[src/rtl/td_pkg.sv]
// Shared types for the temporal-to-binary decoder: FSM states, the decoded
// result record and the epoch-length helper.
package td_pkg;

   // Result width; the decoder's BITS parameter defaults to this value.
   localparam int TD_BITS = 3;

   typedef enum logic {
      IDLE,
      RUN
   } state_t;

   typedef struct packed {
      logic [TD_BITS-1:0] value;
      logic               miss;
   } result_t;

   function automatic int period(input int bits);
      return (1 << bits) + 1;
   endfunction

endpackage

[src/rtl/td_decode_if.sv]
// Temporal input pair plus the single-entry valid/ready result channel.
interface td_decode_if #(
   parameter int BITS = 3
);
   logic            tin;
   logic            tsig;
   logic            o_ready;
   logic            o_valid;
   logic [BITS-1:0] o_value;
   logic            o_miss;
   logic            o_overrun;

   modport master (
      output tin, tsig, o_ready,
      input  o_valid, o_value, o_miss, o_overrun
   );

   modport slave (
      input  tin, tsig, o_ready,
      output o_valid, o_value, o_miss, o_overrun
   );
endinterface

[src/rtl/td_edge_sync.sv]
// Registers tin and tsig through matched stages and derives the epoch
// boundary pulse and the fired condition from the registered copies.
module td_edge_sync (
   input  logic clk,
   input  logic rst_n,
   input  logic tin_i,
   input  logic tsig_i,
   output logic boundary_o,
   output logic fired_o
);

   logic tin_q;
   logic tsig_q;
   logic tinPrev_q;

   always_ff @(posedge clk or negedge rst_n) begin
      if (!rst_n) begin
         tin_q     <= 1'b0;
         tsig_q    <= 1'b0;
         tinPrev_q <= 1'b0;
      end else begin
         tin_q     <= tin_i;
         tsig_q    <= tsig_i;
         tinPrev_q <= tin_q;
      end
   end

   // Both comparisons use the registered pair so a simultaneous toggle reads as k=0.
   assign boundary_o = tin_q ^ tinPrev_q;
   assign fired_o    = tsig_q ^ tin_q;

endmodule

[src/rtl/td_decode.sv]
// Temporal-to-binary decoder: measures tsig arrival within each tin epoch
// and presents the result on a single-entry valid/ready holding register.
module td_decode
   import td_pkg::*;
#(
   parameter int BITS = TD_BITS
) (
   input  logic        clk,
   input  logic        rst_n,
   td_decode_if.slave  bus
);

   localparam int            CW        = BITS + 1;
   localparam logic [CW-1:0] CNT_MAX   = '1;
   localparam logic [CW-1:0] HIT_LIMIT = CW'(2 ** BITS);

   logic    boundary;
   logic    fired;

   state_t  state_q, state_d;
   logic [CW-1:0] cnt_q, cnt_d;
   logic [CW-1:0] capK_q, capK_d;
   logic    hit_q, hit_d;
   logic    valid_q, valid_d;
   result_t held_q, held_d;
   logic    overrun_q, overrun_d;

   result_t epochRes;
   logic    loadNew;

   td_edge_sync u_sync (
      .clk        (clk),
      .rst_n      (rst_n),
      .tin_i      (bus.tin),
      .tsig_i     (bus.tsig),
      .boundary_o (boundary),
      .fired_o    (fired)
   );

   // The boundary cycle itself is k=0, so the register reloads with 1 rather than 0.
   always_comb begin
      cnt_d  = cnt_q;
      hit_d  = hit_q;
      capK_d = capK_q;
      if (boundary) begin
         cnt_d  = CW'(1);
         hit_d  = fired;
         capK_d = '0;
      end else begin
         if (cnt_q != CNT_MAX) begin
            cnt_d = cnt_q + 1'b1;
         end
         if (fired && !hit_q) begin
            hit_d  = 1'b1;
            capK_d = cnt_q;
         end
      end
   end

   always_comb begin
      epochRes.value = '1;
      epochRes.miss  = 1'b1;
      if (hit_q && (capK_q < HIT_LIMIT)) begin
         epochRes.value = capK_q[BITS-1:0];
         epochRes.miss  = 1'b0;
      end
   end

   // IDLE swallows the first boundary because the epoch before it was partial.
   always_comb begin
      state_d = state_q;
      loadNew = 1'b0;
      case (state_q)
         IDLE: begin
            if (boundary) begin
               state_d = RUN;
            end
         end
         RUN: begin
            loadNew = boundary;
         end
      endcase
   end

   always_comb begin
      valid_d   = valid_q;
      held_d    = held_q;
      overrun_d = 1'b0;
      if (loadNew) begin
         if (!valid_q || bus.o_ready) begin
            valid_d = 1'b1;
            held_d  = epochRes;
         end else begin
            overrun_d = 1'b1;
         end
      end else if (valid_q && bus.o_ready) begin
         valid_d = 1'b0;
      end
   end

   always_ff @(posedge clk or negedge rst_n) begin
      if (!rst_n) begin
         state_q   <= IDLE;
         cnt_q     <= '0;
         capK_q    <= '0;
         hit_q     <= 1'b0;
         valid_q   <= 1'b0;
         held_q    <= '0;
         overrun_q <= 1'b0;
      end else begin
         state_q   <= state_d;
         cnt_q     <= cnt_d;
         capK_q    <= capK_d;
         hit_q     <= hit_d;
         valid_q   <= valid_d;
         held_q    <= held_d;
         overrun_q <= overrun_d;
      end
   end

   assign bus.o_valid   = valid_q;
   assign bus.o_value   = held_q.value;
   assign bus.o_miss    = held_q.miss;
   assign bus.o_overrun = overrun_q;

endmodule
[src/flat_wrapper.sv]
// flat-port wrapper written by rule: the top's interface ports become plain ports
module td_decode_flat import td_pkg::*;
#(
   parameter int BITS = TD_BITS
)
  (clk, rst_n, bus_tin, bus_tsig, bus_o_ready, bus_o_valid, bus_o_value, bus_o_miss, bus_o_overrun);
  td_decode_if #(.BITS(BITS)) bus_i ();
  input  logic clk;
  input  logic rst_n;
  input wire logic [$bits(bus_i.tin)-1:0] bus_tin;
  input wire logic [$bits(bus_i.tsig)-1:0] bus_tsig;
  input wire logic [$bits(bus_i.o_ready)-1:0] bus_o_ready;
  output wire logic [$bits(bus_i.o_valid)-1:0] bus_o_valid;
  output wire logic [$bits(bus_i.o_value)-1:0] bus_o_value;
  output wire logic [$bits(bus_i.o_miss)-1:0] bus_o_miss;
  output wire logic [$bits(bus_i.o_overrun)-1:0] bus_o_overrun;
  assign bus_i.tin = bus_tin;
  assign bus_i.tsig = bus_tsig;
  assign bus_i.o_ready = bus_o_ready;
  assign bus_o_valid = bus_i.o_valid;
  assign bus_o_value = bus_i.o_value;
  assign bus_o_miss = bus_i.o_miss;
  assign bus_o_overrun = bus_i.o_overrun;
  td_decode #(.BITS(BITS)) u_core (.clk(clk), .rst_n(rst_n), .bus(bus_i));
endmodule
[config.mk]
export PLATFORM = ihp-sg13g2
export DESIGN_NAME = td_decode_flat
export DESIGN_NICKNAME = d
export VERILOG_FILES = /design/src/rtl/td_pkg.sv /design/src/rtl/td_decode_if.sv /design/src/rtl/td_edge_sync.sv /design/src/rtl/td_decode.sv /design/src/flat_wrapper.sv
export SDC_FILE = /design/constraint.sdc
export NUM_CORES = 1
export LEC_CHECK = 0
export BUFFER_PORTS_ARGS = -buffer_cell sg13g2_buf_2
export CORE_AREA = 18 18 81 84
export CTS_CLUSTER_SIZE = 4
export DETAILED_ROUTE_END_ITERATION = 10
export DIE_AREA = 0 0 99 102
export RECOVER_POWER = 100
export SYNTH_ARGS = -nofsm -noshare
export SYNTH_HDL_FRONTEND = slang
export SYNTH_SLANG_ARGS = --single-unit
[constraint.sdc]
create_clock -name clk -period 1.4 [get_ports clk]
set_input_delay 0.28 -clock clk [delete_from_list [all_inputs] [get_ports clk]]
set_output_delay 0.28 -clock clk [all_outputs]
set_load 0.005 [all_outputs]
=== Word-level counts from Yosys, hierarchy flattened ===
Cells that the tools add are included.

* Add/subtract/negate cells: 1
* Bitwise gates (word level): 2
* Equality and inequality tests: 2
* Magnitude comparators: 1
* Reductions and logical operators: 11
* Multiplexer cells: 15

{| class="wikitable"
|+ Operators by type and width
! operator !! count
|-
| $mux W4 || 5
|-
| $mux W1 || 10
|-
| $reduce_bool A2 Y1 || 3
|-
| $add A4 B1 Y4 const B || 1
|-
| $lt A4 B4 Y1 const B || 1
|-
| $ne A4 B4 Y1 const B || 1
|-
| $reduce_and A2 Y1 || 2
|-
| $logic_and A1 B1 Y1 || 3
|-
| $logic_not A1 Y1 || 2
|-
| $ne A2 B2 Y1 const B || 1
|-
| $xor A1 B1 Y1 || 2
|-
| $logic_or A1 B1 Y1 || 1
|}

* Register bits after elaboration: 19
* Input bits: 5
* Output and inout port bits: 6
* Logic and storage cells: 43

=== Longest topological paths before layout ===
Gate-level depths: netlist of run 1.

* Depth in word-level cells: 4
* Depth in mapped cells: 4
* Gate-level depth less buffers: 3

=== Hierarchy ===
Synthesis of run 1 repeated with hierarchy kept, for this count alone.

* Cells, all modules: 60
* Area, all modules: 1384.4 um2

{| class="wikitable"
|+ By module, submodules not included
! module !! times used !! seq. area each (um2) !! cells an instance !! area an instance (um2)
|-
| td_decode || 1 || 783.8 || 55 || 1208.4
|-
| td_edge_sync || 1 || 147.0 || 5 || 176.0
|}

=== Least setup slack after synthesis of run 1 ===
Ideal clock, no wire load.

* Path type: register to register
* From: reg u_core.u_sync.tinPrev_q
* To: reg u_core.held_q, in the netlist u_core.bus.o_miss
* Stages on the path, launching flop included: 5
* Arrival: 781 ps
* Buffers on the path: 1
* Slack: 501 ps
* Period minus slack after synthesis: 899 ps
* Library setup time: 118 ps
* Data required time: 1282 ps
* Cell sequence: dfrbpq_1 -> buf_8 -> xor2_1 -> nand3_1 -> mux2_1

* Longest elaborated chain between the ends: 3

{| class="wikitable"
|+ RTL lines
! element !! RTL line !! RTL
|-
| start, declared || td_edge_sync.sv:14 || <nowiki>logic tinPrev_q;</nowiki>
|-
| start signal, assigned || td_edge_sync.sv:24 || <nowiki>tinPrev_q <= tin_q;</nowiki>
|-
| $xor A1 B1 Y1 || td_edge_sync.sv:29 || <nowiki>assign boundary_o = tin_q ^ tinPrev_q;</nowiki>
|-
| $mux W1 || td_decode.sv:73 || <nowiki>case (state_q)</nowiki>
|-
| $reduce_and A2 Y1 (no source line) || - ||
|-
| end signal, assigned || td_decode.sv:116 || <nowiki>held_q <= held_d;</nowiki>
|-
| end, declared || td_decode.sv:25 || <nowiki>result_t held_q, held_d;</nowiki>
|}

Every way passes these cells.
A chain may end at the register's enable or synchronous reset.

=== Final worst setup path of run 1 ===
* From: reg u_core.u_sync.tin_q
* To: reg u_core.held_q, in the netlist u_core.bus.o_miss

* Longest elaborated chain between the ends: 3

{| class="wikitable"
|+ RTL lines
! element !! RTL line !! RTL
|-
| start, declared || td_edge_sync.sv:12 || <nowiki>logic tin_q;</nowiki>
|-
| start signal, assigned || td_edge_sync.sv:22 || <nowiki>tin_q <= tin_i;</nowiki>
|-
| $xor A1 B1 Y1 || td_edge_sync.sv:29 ||
|-
| $mux W1 || td_decode.sv:73 ||
|-
| $reduce_and A2 Y1 (no source line) || - ||
|}

Every way passes these cells.

==> results.sh, run 1 <==
export IMPL_core_um2=4010
export IMPL_critPathSlowestCell="dfrbpq_1"
export IMPL_synth_net_count=86
export IMPL_yosysTopAreaCell="dfrbpq_1"
export IMPL_critical_path_top_delay_family="flip-flops"
export IMPL_syn2layout_area_growth_pct=8.516
export IMPL_via_per_inst=6.190
export IMPL_finalHoldViolCount=0
export IMPL_htreeDepth=2
export IMPL_die_h_um=102
export IMPL_grt_overflow_total=0
export IMPL_dieWidth_um=99
export IMPL_ir_drop_mv=3.699
export IMPL_drv_fanout=0
export IMPL_cp_required_ns=1.47
export IMPL_row_count=17
export IMPL_clockBufferDepth=2
export IMPL_grt_pass1_wl_um=3880
export IMPL_gp_congestion=0.4553
export IMPL_fin_crit_sh_pct=74.60
export IMPL_path_clk_slew_ns=0.06
export IMPL_ctsHoldBuffers=0
export IMPL_die_area_um2=10100
export IMPL_maxCapViolations=0
export IMPL_critical_path_buf_inv_count=0
export IMPL_diodes=0
export IMPL_hp_class="in2reg"
export IMPL_cts_setup_buffers=0
export IMPL_syn_inst=81
export IMPL_path_class="reg2reg"
export IMPL_ant_nets=0
export IMPL_layout_nets=106
export IMPL_finalNonFillerCells=100
export IMPL_setup_tns_ns=0
export IMPL_min_period_ns=1.044
export IMPL_p_per_area_nw_per_um2=687.7
export IMPL_initial_core_util_pct=39.32
export IMPL_syn_area_um2=1577
export IMPL_yosys_warnings=1
export IMPL_drt_pass1_iterations=4
export IMPL_port_buffers=10
export IMPL_tightest_slew_ns=0.3399
export IMPL_synth_top_area_share_pct=59.03
export IMPL_crit_chain="xor2_1 -> nand3_1 -> mux2_1"
export IMPL_post_cts_resized=0
export IMPL_synth_ff_type="dfrbpq_1"
export IMPL_placedCellCount=94
export IMPL_cp_start_kind="flop"
export IMPL_drive_gt1_share_pct=8.000
export IMPL_nWellTaps=0
export IMPL_cts_root_buf="buf_2"
export IMPL_rsz0062_at_grt="false"
export IMPL_postSynthAreaPerCell_um2=19.47
export IMPL_slowest_delay_ns=0.27
export IMPL_ys_seq_area_share_pct=59.03
export IMPL_max_slew_margin_pct=86.44
export IMPL_synth_seq_cells=19
export IMPL_cts_tree="built"
export IMPL_cp_data_arrival_time_ns=1.11
export IMPL_grt_max_degree=9
export IMPL_critPathCaptureType="flop"
export IMPL_vias=619
export IMPL_wl_per_cell_um=22.61
export IMPL_hpwl_um=1730
export IMPL_grtUsageTotal_pct=3.703
export IMPL_drt_total_wl_um=2261
export IMPL_status="completed"
export IMPL_drtIter0Drc=30
export IMPL_p_leak_nw=147.4
export IMPL_fmax_ghz=0.9575
export IMPL_antenna_found_initial=0
export IMPL_cts_buffers=5
export IMPL_drc_errors=0
export IMPL_io_pins=11
export IMPL_ys_top_cells_by_area="dfrbpq_1 (59%), mux2_1 (4.6%), nor2b_1 (4.6%)"
export IMPL_yosysUniqueCellTypes=20
export IMPL_grt_pass1_vias=645
export IMPL_setup_viol=0
export IMPL_finClkSkew_ns=0.008035
export IMPL_clock_latency_ns=0.19
export IMPL_clkSinkCount=19
export IMPL_finalMaxSlewViolations=0
export IMPL_crit_fanout=7
[cell families after synthesis]
group	Yosys count	synth area share [%]
buffers and inverters	7	3.682
xor gates and xnor gates	3	2.762
and+or+nand+nor	34	20.14
AOI/OAI and AO/OA	14	9.779
DFF	19	59.03
muxes	4	4.603
[layout make-up]
class / instances / area, um^2
fillers: 255 / 2299
flip-flops and latches: 19 / 930.8
multi-input cells: 55 / 587.9
repair buffers: 15 / 114.3
clock inverters: 1 / 5.443
inverters: 5 / 27.22
clock buffers: 5 / 45.36
[per-stage QoR]
stage / instance area, um^2 / hold slack (ns) / worst slack, ns / total power, mW / utilization, %
6_report: 1711 / 0.1680 / 0.3556 / 1.177 / 42.67
5_1_grt: 1711 / 0.1355 / 0.2397 / 1.240 / 42.67
4_1_cts: 1724 / 0.1587 / 0.3532 / 1.199 / 42.99
3_5_place_dp: 1673 / 0.2842 / 0.3784 / 1.016 / 41.72
3_3_place_gp: 1673 / 0.2750 / 0.4154 / 1.011 / 41.72
2_1_floorplan: 1577 / 0.2363 / 0.5009 / 0.9477 / -
[cell usage in the layout, fill, tap and decap left out, types with 5 or more instances in the layout]
| master | netlist | routed |
|---|---|---|
| dfrbpq_1 | 19 | 19 |
| buf_1 | 1 | 12 |
| nor2b_1 | 8 | 8 |
| buf_2 | 0 | 8 |
| inv_1 | 5 | 6 |
| o21ai_1 | 5 | 5 |
| nand2b_1 | 5 | 5 |
[synth_stat cells (all sizes together) (3+ instances only)]
master,n
a21oi,3
and4,4
nand2b,5
dfrbpq,19
mux2,4
a221oi,4
and2,4
inv,5
nor2,4
nor2b,8
nand3,4
o21ai,5
nand2,3
[per-layer routing]
metal	routed length, um	vias up	track usage [%]	share of wire, %
Metal1	-	336	-	-
Metal4	39	0	0	1.7
Metal2	1179	272	9.262	52
Metal3	1042	11	5.871	46
Metal5	0	-	0	0
[power breakdown]
part	internal [mW]	switching [mW]	total, mW
sequential	0.820	0.0382	0.858
clock	0.0730	0.112	0.185
combinational	0.0700	0.0630	0.133
total	0.963	0.213	1.18
[worst paths after layout]
path | endpoint | slack, ns | startpoint | cells past startpoint
min in group asynchronous | u_core.u_sync.tsig_q$_DFF_PN0_ | 0.37 | rst_n | 1
min reg2reg | u_core.state_q$_DFF_PN0_ | 0.30 | u_core.state_q$_DFF_PN0_ | 1
max in group asynchronous | u_core.bus.o_valid$_DFFE_PN0P_ | 0.77 | rst_n | 2
max reg2reg | u_core.bus.o_miss$_DFFE_PN0P_ | 0.36 | u_core.u_sync.tin_q$_DFF_PN0_ | 3
max | u_core.bus.o_miss$_DFFE_PN0P_ | 0.36 | u_core.u_sync.tin_q$_DFF_PN0_ | 3
min | u_core.u_sync.tin_q$_DFF_PN0_ | 0.17 | bus_tin | 1
Note: power is estimated with default switching activity, not from simulation.
==> run 2, diff against run 1 <==
ABC_AREA = 1   (was default)
clock period = 1 ns   (was 1.4 ns; I/O delays follow)
==> run 2 against run 1 <==
- first-iteration DRC count is 23% lower
- sequential power is 36% higher
- non-clock buffer count is 3 higher
- synthesized cell count is 2.5% lower
- clock skew is 0.0040 ns lower
- cell count is 2.0% higher
- combinational power is 20% higher
- sequential share of layout area is 3.2 points higher
==> results.sh, run 2 <==
export IMPL_status="completed"
export IMPL_dieWidth_um=99
export IMPL_place_ws_ns=0.09700
export IMPL_p_int_mw=1.306
export IMPL_setup_ws_ns=0.1259
export IMPL_yosysMostFrequentCell="dfrbpq_1"
export IMPL_ir_drop_mv=4.707
export IMPL_yosysTopAreaCell="dfrbpq_1"
export IMPL_cts_buffers=5
export IMPL_p_leak_nw=152.9
export IMPL_fin_crit_sh_pct=87.41
export IMPL_yosys_warnings=1
export IMPL_setup_tns_ns=0
export IMPL_clock_power_share_pct=16.4
export IMPL_cp_data_arrival_time_ns=0.96
export IMPL_drt_total_wl_um=2027
export IMPL_clock_latency_ns=0.20
export IMPL_port_buffers=10
export IMPL_ant_nets=0
export IMPL_switchingPower_uw=283.5
export IMPL_grt_pass1_wl_um=3434
export IMPL_syn2layout_area_growth_pct=11.24
export IMPL_power_total_mw=1.590
export IMPL_core_um2=4010
export IMPL_grt_overflow_total=0
export IMPL_hpwl_um=1537
export IMPL_die_h_um=102
export IMPL_via_per_inst=5.373
export IMPL_cp_required_ns=1.08
export IMPL_drive_gt1_share_pct=7.843
export IMPL_final_common_cell="dfrbpq_1"
export IMPL_drv_fanout=0
export IMPL_setup_viol=0
export IMPL_path_class="reg2reg"
export IMPL_critPathCaptureType="flop"
export IMPL_synth_ff_type="dfrbpq_1"
export IMPL_finalHoldViolCount=0
export IMPL_clockBufferDepth=2
export IMPL_grt_max_degree=8
export IMPL_seq_power_share_pct=73.5
export IMPL_swShare_pct=17.83
export IMPL_hold_end="u_core.u_sync.tin_q$_DFF_PN0_"
export IMPL_maxCapViolations=0
export IMPL_io_pins=11
export IMPL_r2r_slack_ns=0.13
export IMPL_cts_tree="built"
export IMPL_initial_core_util_pct=36.24
export IMPL_wl_per_cell_um=19.87
export IMPL_nWellTaps=0
export IMPL_drtIter0Drc=23
export IMPL_rr_worst_depth=5
export IMPL_grt_pass1_vias=592
export IMPL_finalMaxSlewViolations=0
export IMPL_antenna_found_initial=0
export IMPL_synth_seq_cells=19
export IMPL_tightest_slew_ns=0.1961
export IMPL_layout_nets=108
export IMPL_post_cts_resized=0
export IMPL_syn_area_um2=1453
export IMPL_drt_pass1_iterations=3
export IMPL_min_period_ns=0.8741
export IMPL_final_cell_mix="dfrbpq_1 (19), nand2_1 (18), nand3_1 (16)"
export IMPL_vias=548
export IMPL_comb_power_share_pct=10.1
export IMPL_htreeDepth=2
export IMPL_rsz0062_at_grt="false"
export IMPL_clkSinkCount=19
export IMPL_postSynthAreaPerCell_um2=18.40
export IMPL_gp_congestion=0.4545
export IMPL_path_clk_slew_ns=0.05
export IMPL_hp_class="in2reg"
export IMPL_ys_top_cells_by_area="dfrbpq_1 (64%), nand3_1 (10%), nand2_1 (9.0%)"
export IMPL_crit_start="u_core.u_sync.tin_q$_DFF_PN0_"
export IMPL_finClkSkew_ns=0.004047
export IMPL_max_slew_margin_pct=92.18
export IMPL_reg2reg_to="u_core.bus.o_value[1]$_DFFE_PN0P_"
export IMPL_whs_path_depth=1
export IMPL_fill_cells=265
export IMPL_yosysUniqueCellTypes=14
export IMPL_cts_root_buf="buf_2"
export IMPL_ys_seq_area_share_pct=64.04
export IMPL_syn_inst=79
export IMPL_fmax_ghz=1.144
export IMPL_synth_top_area_share_pct=64.04
export IMPL_grtUsageTotal_pct=3.275
export IMPL_reg2reg_from="u_core.u_sync.tin_q$_DFF_PN0_"
export IMPL_diodes=0
export IMPL_crit_fanout=6
export IMPL_drc_errors=0
export IMPL_p_per_area_nw_per_um2=983.3
export IMPL_die_area_um2=10100
export IMPL_hp_start="bus_tin"
export IMPL_row_count=17
export IMPL_synth_net_count=84
export IMPL_cp_start_kind="flop"
export IMPL_yosys_top_cells_count="dfrbpq_1 (19), nand2_1 (18), nand3_1 (16)"
run 2: how the worst max path moves through the flow:
stage                                                    to  slack, ns  cells after the start
after floorplan                u_core.capK_q[1]$_DFFE_PN0P_       0.18                      4
after global placement         u_core.capK_q[3]$_DFFE_PN0P_       0.15                      4
after detailed placement        u_core.cnt_q[1]$_DFFE_PN0P_        0.1                      4
after CTS                       u_core.cnt_q[1]$_DFFE_PN0P_       0.08                      4
after global routing            u_core.cnt_q[1]$_DFFE_PN0P_       0.02                      4
final                     u_core.bus.o_value[1]$_DFFE_PN0P_       0.13                      5
run 2: layout make-up:
cell class                      count  area (um^2)  share of cell area [%]
Clock buffer                        5        45.36                   2.806
Clock inverter                      1        5.443                  0.3367
Inverter                            8        43.55                   2.694
Multi-Input combinational cell     51        455.4                   28.17
Sequential cell                    19        930.8                   57.58
Timing Repair Buffer               18        136.1                   8.418
run 2: routing by layer:
metal	global-route usage [%]	part of all wire, %	wire length, um	vias up
Metal3	5.203	46	929	0
Metal5	0	0	0	-
Metal2	8.181	54	1098	227
Metal4	0	0	0	0
Metal1	-	-	-	321
run 2: metrics by stage:
step,utilization [%],std cells,area [um^2],hold WS [ns]
finish,40.32,102,1617,0.08595
global route,40.32,102,1617,0.05595
floorplan,-,79,1453,0.2322
detailed placement,39.05,94,1566,0.2774
CTS,40.32,100,1617,0.07866
global placement,39.05,94,1566,0.2649
run 2: critical path: stages (launching register included):
cell	delay [ns]
dfrbpq_1	0.24
xnor2_1	0.15
buf_1	0.09
nor2b_1	0.13
nand3_1	0.10
nand2_1	0.05
run 2: timing repair:
item	CTS	global route
hold endpoints to repair	0	0
setup buffers	0	2
hold buffers	0	0
endpoints found under the setup margin	0	2
run 2: cell families after synthesis:
kind of cell / Yosys count / synth area share (%)
compound gates: 6 / 3.745
buf+inv: 9 / 4.619
flops: 19 / 64.04
simple gates: 42 / 24.59
xor+xnor: 3 / 2.996
run 2: power by group through the flow:
stage	clock, mW	combinational [mW]	sequential (mW)
floorplan	0	0.0962	1.18
global placement	0	0.168	1.18
detailed placement	0	0.171	1.19
CTS	0.271	0.171	1.17
global route	0.301	0.184	1.18
finish	0.261	0.160	1.17
==> run 3, diff against run 2 <==
ABC_AREA = default   (was 1)
clock period = 0.9 ns   (was 1 ns; I/O delays follow)
==> run 3 against run 2 <==
- clock power grew 10%
- largest power group unchanged
- sequential power grew 15%
- critical path depth grew 1
- maximum frequency grew 5.5%
- first-iteration DRC count grew 26%
- hold slack lost 0.020 ns
- via count grew 13%
- total power grew 16%
- clock-buffer cell count is the same
- final area grew 11%
- critical path type unchanged
- global-route usage grew 0.35 points
==> results.sh, run 3 (synthesized netlist as in run 1, its figures left out) <==
export IMPL_finalHoldViolCount=0
export IMPL_comb_power_share_pct=12.1
export IMPL_status="completed"
export IMPL_grt_pass1_wl_um=3844
export IMPL_p_per_area_nw_per_um2=1031
export IMPL_finalNonFillerCells=106
export IMPL_path_clk_slew_ns=0.06
export IMPL_diodes=0
export IMPL_cp_start_kind="flop"
export IMPL_clkSinkCount=19
export IMPL_drt_total_wl_um=2265
export IMPL_seq_power_share_pct=72.4
export IMPL_final_common_cell="dfrbpq_1"
export IMPL_p_int_mw=1.515
export IMPL_finClkSkew_ns=0.006646
export IMPL_placedCellCount=96
export IMPL_grtUsageTotal_pct=3.630
export IMPL_die_h_um=102
export IMPL_gp_congestion=0.4569
export IMPL_switchingPower_uw=331.9
export IMPL_core_um2=4010
export IMPL_ir_drop_mv=4.624
export IMPL_hp_class="in2reg"
export IMPL_dpl_instance_area_um2=1706
export IMPL_tightest_slew_ns=0.2190
export IMPL_die_area_um2=10100
export IMPL_finalMaxSlewViolations=0
export IMPL_grt_max_degree=9
export IMPL_fmax_ghz=1.207
export IMPL_final_cell_mix="dfrbpq_1 (17), buf_1 (13), buf_2 (10)"
export IMPL_p_leak_nw=147.8
export IMPL_via_per_inst=5.858
export IMPL_vias=621
export IMPL_crit_fanout=8
export IMPL_antenna_found_initial=0
export IMPL_cts_buffers=5
export IMPL_drc_errors=0
export IMPL_min_period_ns=0.8288
export IMPL_setup_viol=0
export IMPL_port_buffers=10
export IMPL_ctsHoldBuffers=0
export IMPL_wl_per_cell_um=21.37
export IMPL_hpwl_um=1703
export IMPL_critPathSlowestCell="dfrbpq_2"
export IMPL_path_class="reg2reg"
export IMPL_layout_nets=112
export IMPL_nWellTaps=0
export IMPL_clock_power_share_pct=15.6
export IMPL_grt_overflow_total=0
export IMPL_cp_required_ns=0.97
export IMPL_grt_pass1_vias=650
export IMPL_htreeDepth=2
export IMPL_row_count=17
export IMPL_clockBufferDepth=2
export IMPL_drt_pass1_iterations=4
export IMPL_holdWs_ns=0.06616
export IMPL_crit_chain="buf_4 -> buf_8 -> nor2_1 -> a22oi_1 -> buf_2 -> o21ai_1"
export IMPL_ant_nets=0
export IMPL_drive_gt1_share_pct=14.15
export IMPL_max_slew_margin_pct=91.27
export IMPL_swShare_pct=17.97
export IMPL_initial_core_util_pct=39.32
export IMPL_final_core_util_pct=44.71
export IMPL_cts_tree="built"
export IMPL_drtIter0Drc=29
export IMPL_power_total_mw=1.848
export IMPL_fin_area_um2=1793
export IMPL_drv_fanout=0
export IMPL_r2r_slack_ns=0.07
export IMPL_slowest_delay_ns=0.21
export IMPL_dieWidth_um=99
export IMPL_syn2layout_area_growth_pct=13.69
export IMPL_clock_latency_ns=0.19
export IMPL_cp_data_arrival_time_ns=0.90
export IMPL_cts_root_buf="buf_2"
export IMPL_fin_crit_sh_pct=92.09
export IMPL_maxCapViolations=0
export IMPL_critPathCaptureType="flop"
export IMPL_io_pins=11
## run 3: cell count changes in the layout (fill, tap and decap cells not counted), moves of 4 or more
cell and change:
mux2_1 +4, nand2b_1 +4, and2_1 +4, and4_1 +4
a221oi_1 +4, nor2b_1 +6, nand2_1 -15, nand3_1 -12
## run 3: worst max-delay path, delay by kind of cell, from the launching register on
kind | cells | cell delay, ns
DFF | 1 | 0.21
buffers and inverters | 3 | 0.28
and+or+nand+nor | 1 | 0.06
AOI/OAI and AO/OA | 2 | 0.16
## run 3: power by group through the flow
stage | Clock [mW] | Sequential, mW | Combinational [mW]
2_1_floorplan | 0 | 1.34 | 0.133
3_3_place_gp | 0 | 1.35 | 0.228
3_5_place_dp | 0 | 1.36 | 0.231
4_1_cts | 0.295 | 1.34 | 0.232
5_1_grt | 0.336 | 1.35 | 0.252
6_report | 0.287 | 1.34 | 0.223
## run 3: final cells by class
class                   count  area, um^2
clock buffers               5       45.36
clock inverters             1       5.443
fillers                   238        2217
inverters                   5       27.22
multi-input cells          55       587.9
flip-flops and latches     19       934.4
repair buffers             21       192.3
## run 3: worst paths after layout
| check | startpoint | to | depth (start not counted) |
|---|---|---|---|
| min in group asynchronous | rst_n | u_core.u_sync.tinPrev_q$_DFF_PN0_ | 1 |
| min | bus_tsig | u_core.u_sync.tsig_q$_DFF_PN0_ | 1 |
| max | u_core.u_sync.tin_q$_DFF_PN0_ | u_core.capK_q[3]$_DFFE_PN0P_ | 6 |
| max reg2reg | u_core.u_sync.tin_q$_DFF_PN0_ | u_core.capK_q[3]$_DFFE_PN0P_ | 6 |
| max in group asynchronous | rst_n | u_core.bus.o_value[2]$_DFFE_PN0P_ | 2 |
| min reg2reg | u_core.state_q$_DFF_PN0_ | u_core.bus.o_overrun$_DFF_PN0_ | 2 |
## run 3: per-layer routing
metal	wire length, um	GRT usage [%]	vias to the layer above
Metal1	-	-	348
Metal4	0	0	0
Metal2	1184	8.557	273
Metal3	1080	6.169	0
Metal5	0	0	-
## run 3: what timing repair did
item / 4_1_cts / 5_1_grt
setup buffers: 0 / 4
setup endpoints to repair: 4 / 11
gates resized for setup: 1 / 5
pin swaps: 1 / 4
hold endpoints to repair: 0 / 0
## run 3: stage by stage
stage,setup WS (ns),setup TNS [ns]
6_report,0.07116,0
3_3_place_gp,0.01003,0
4_1_cts,0.03422,0
5_1_grt,-0.005663,-0.005663
3_5_place_dp,-0.0008463,-0.0009990
2_1_floorplan,0.0008885,0
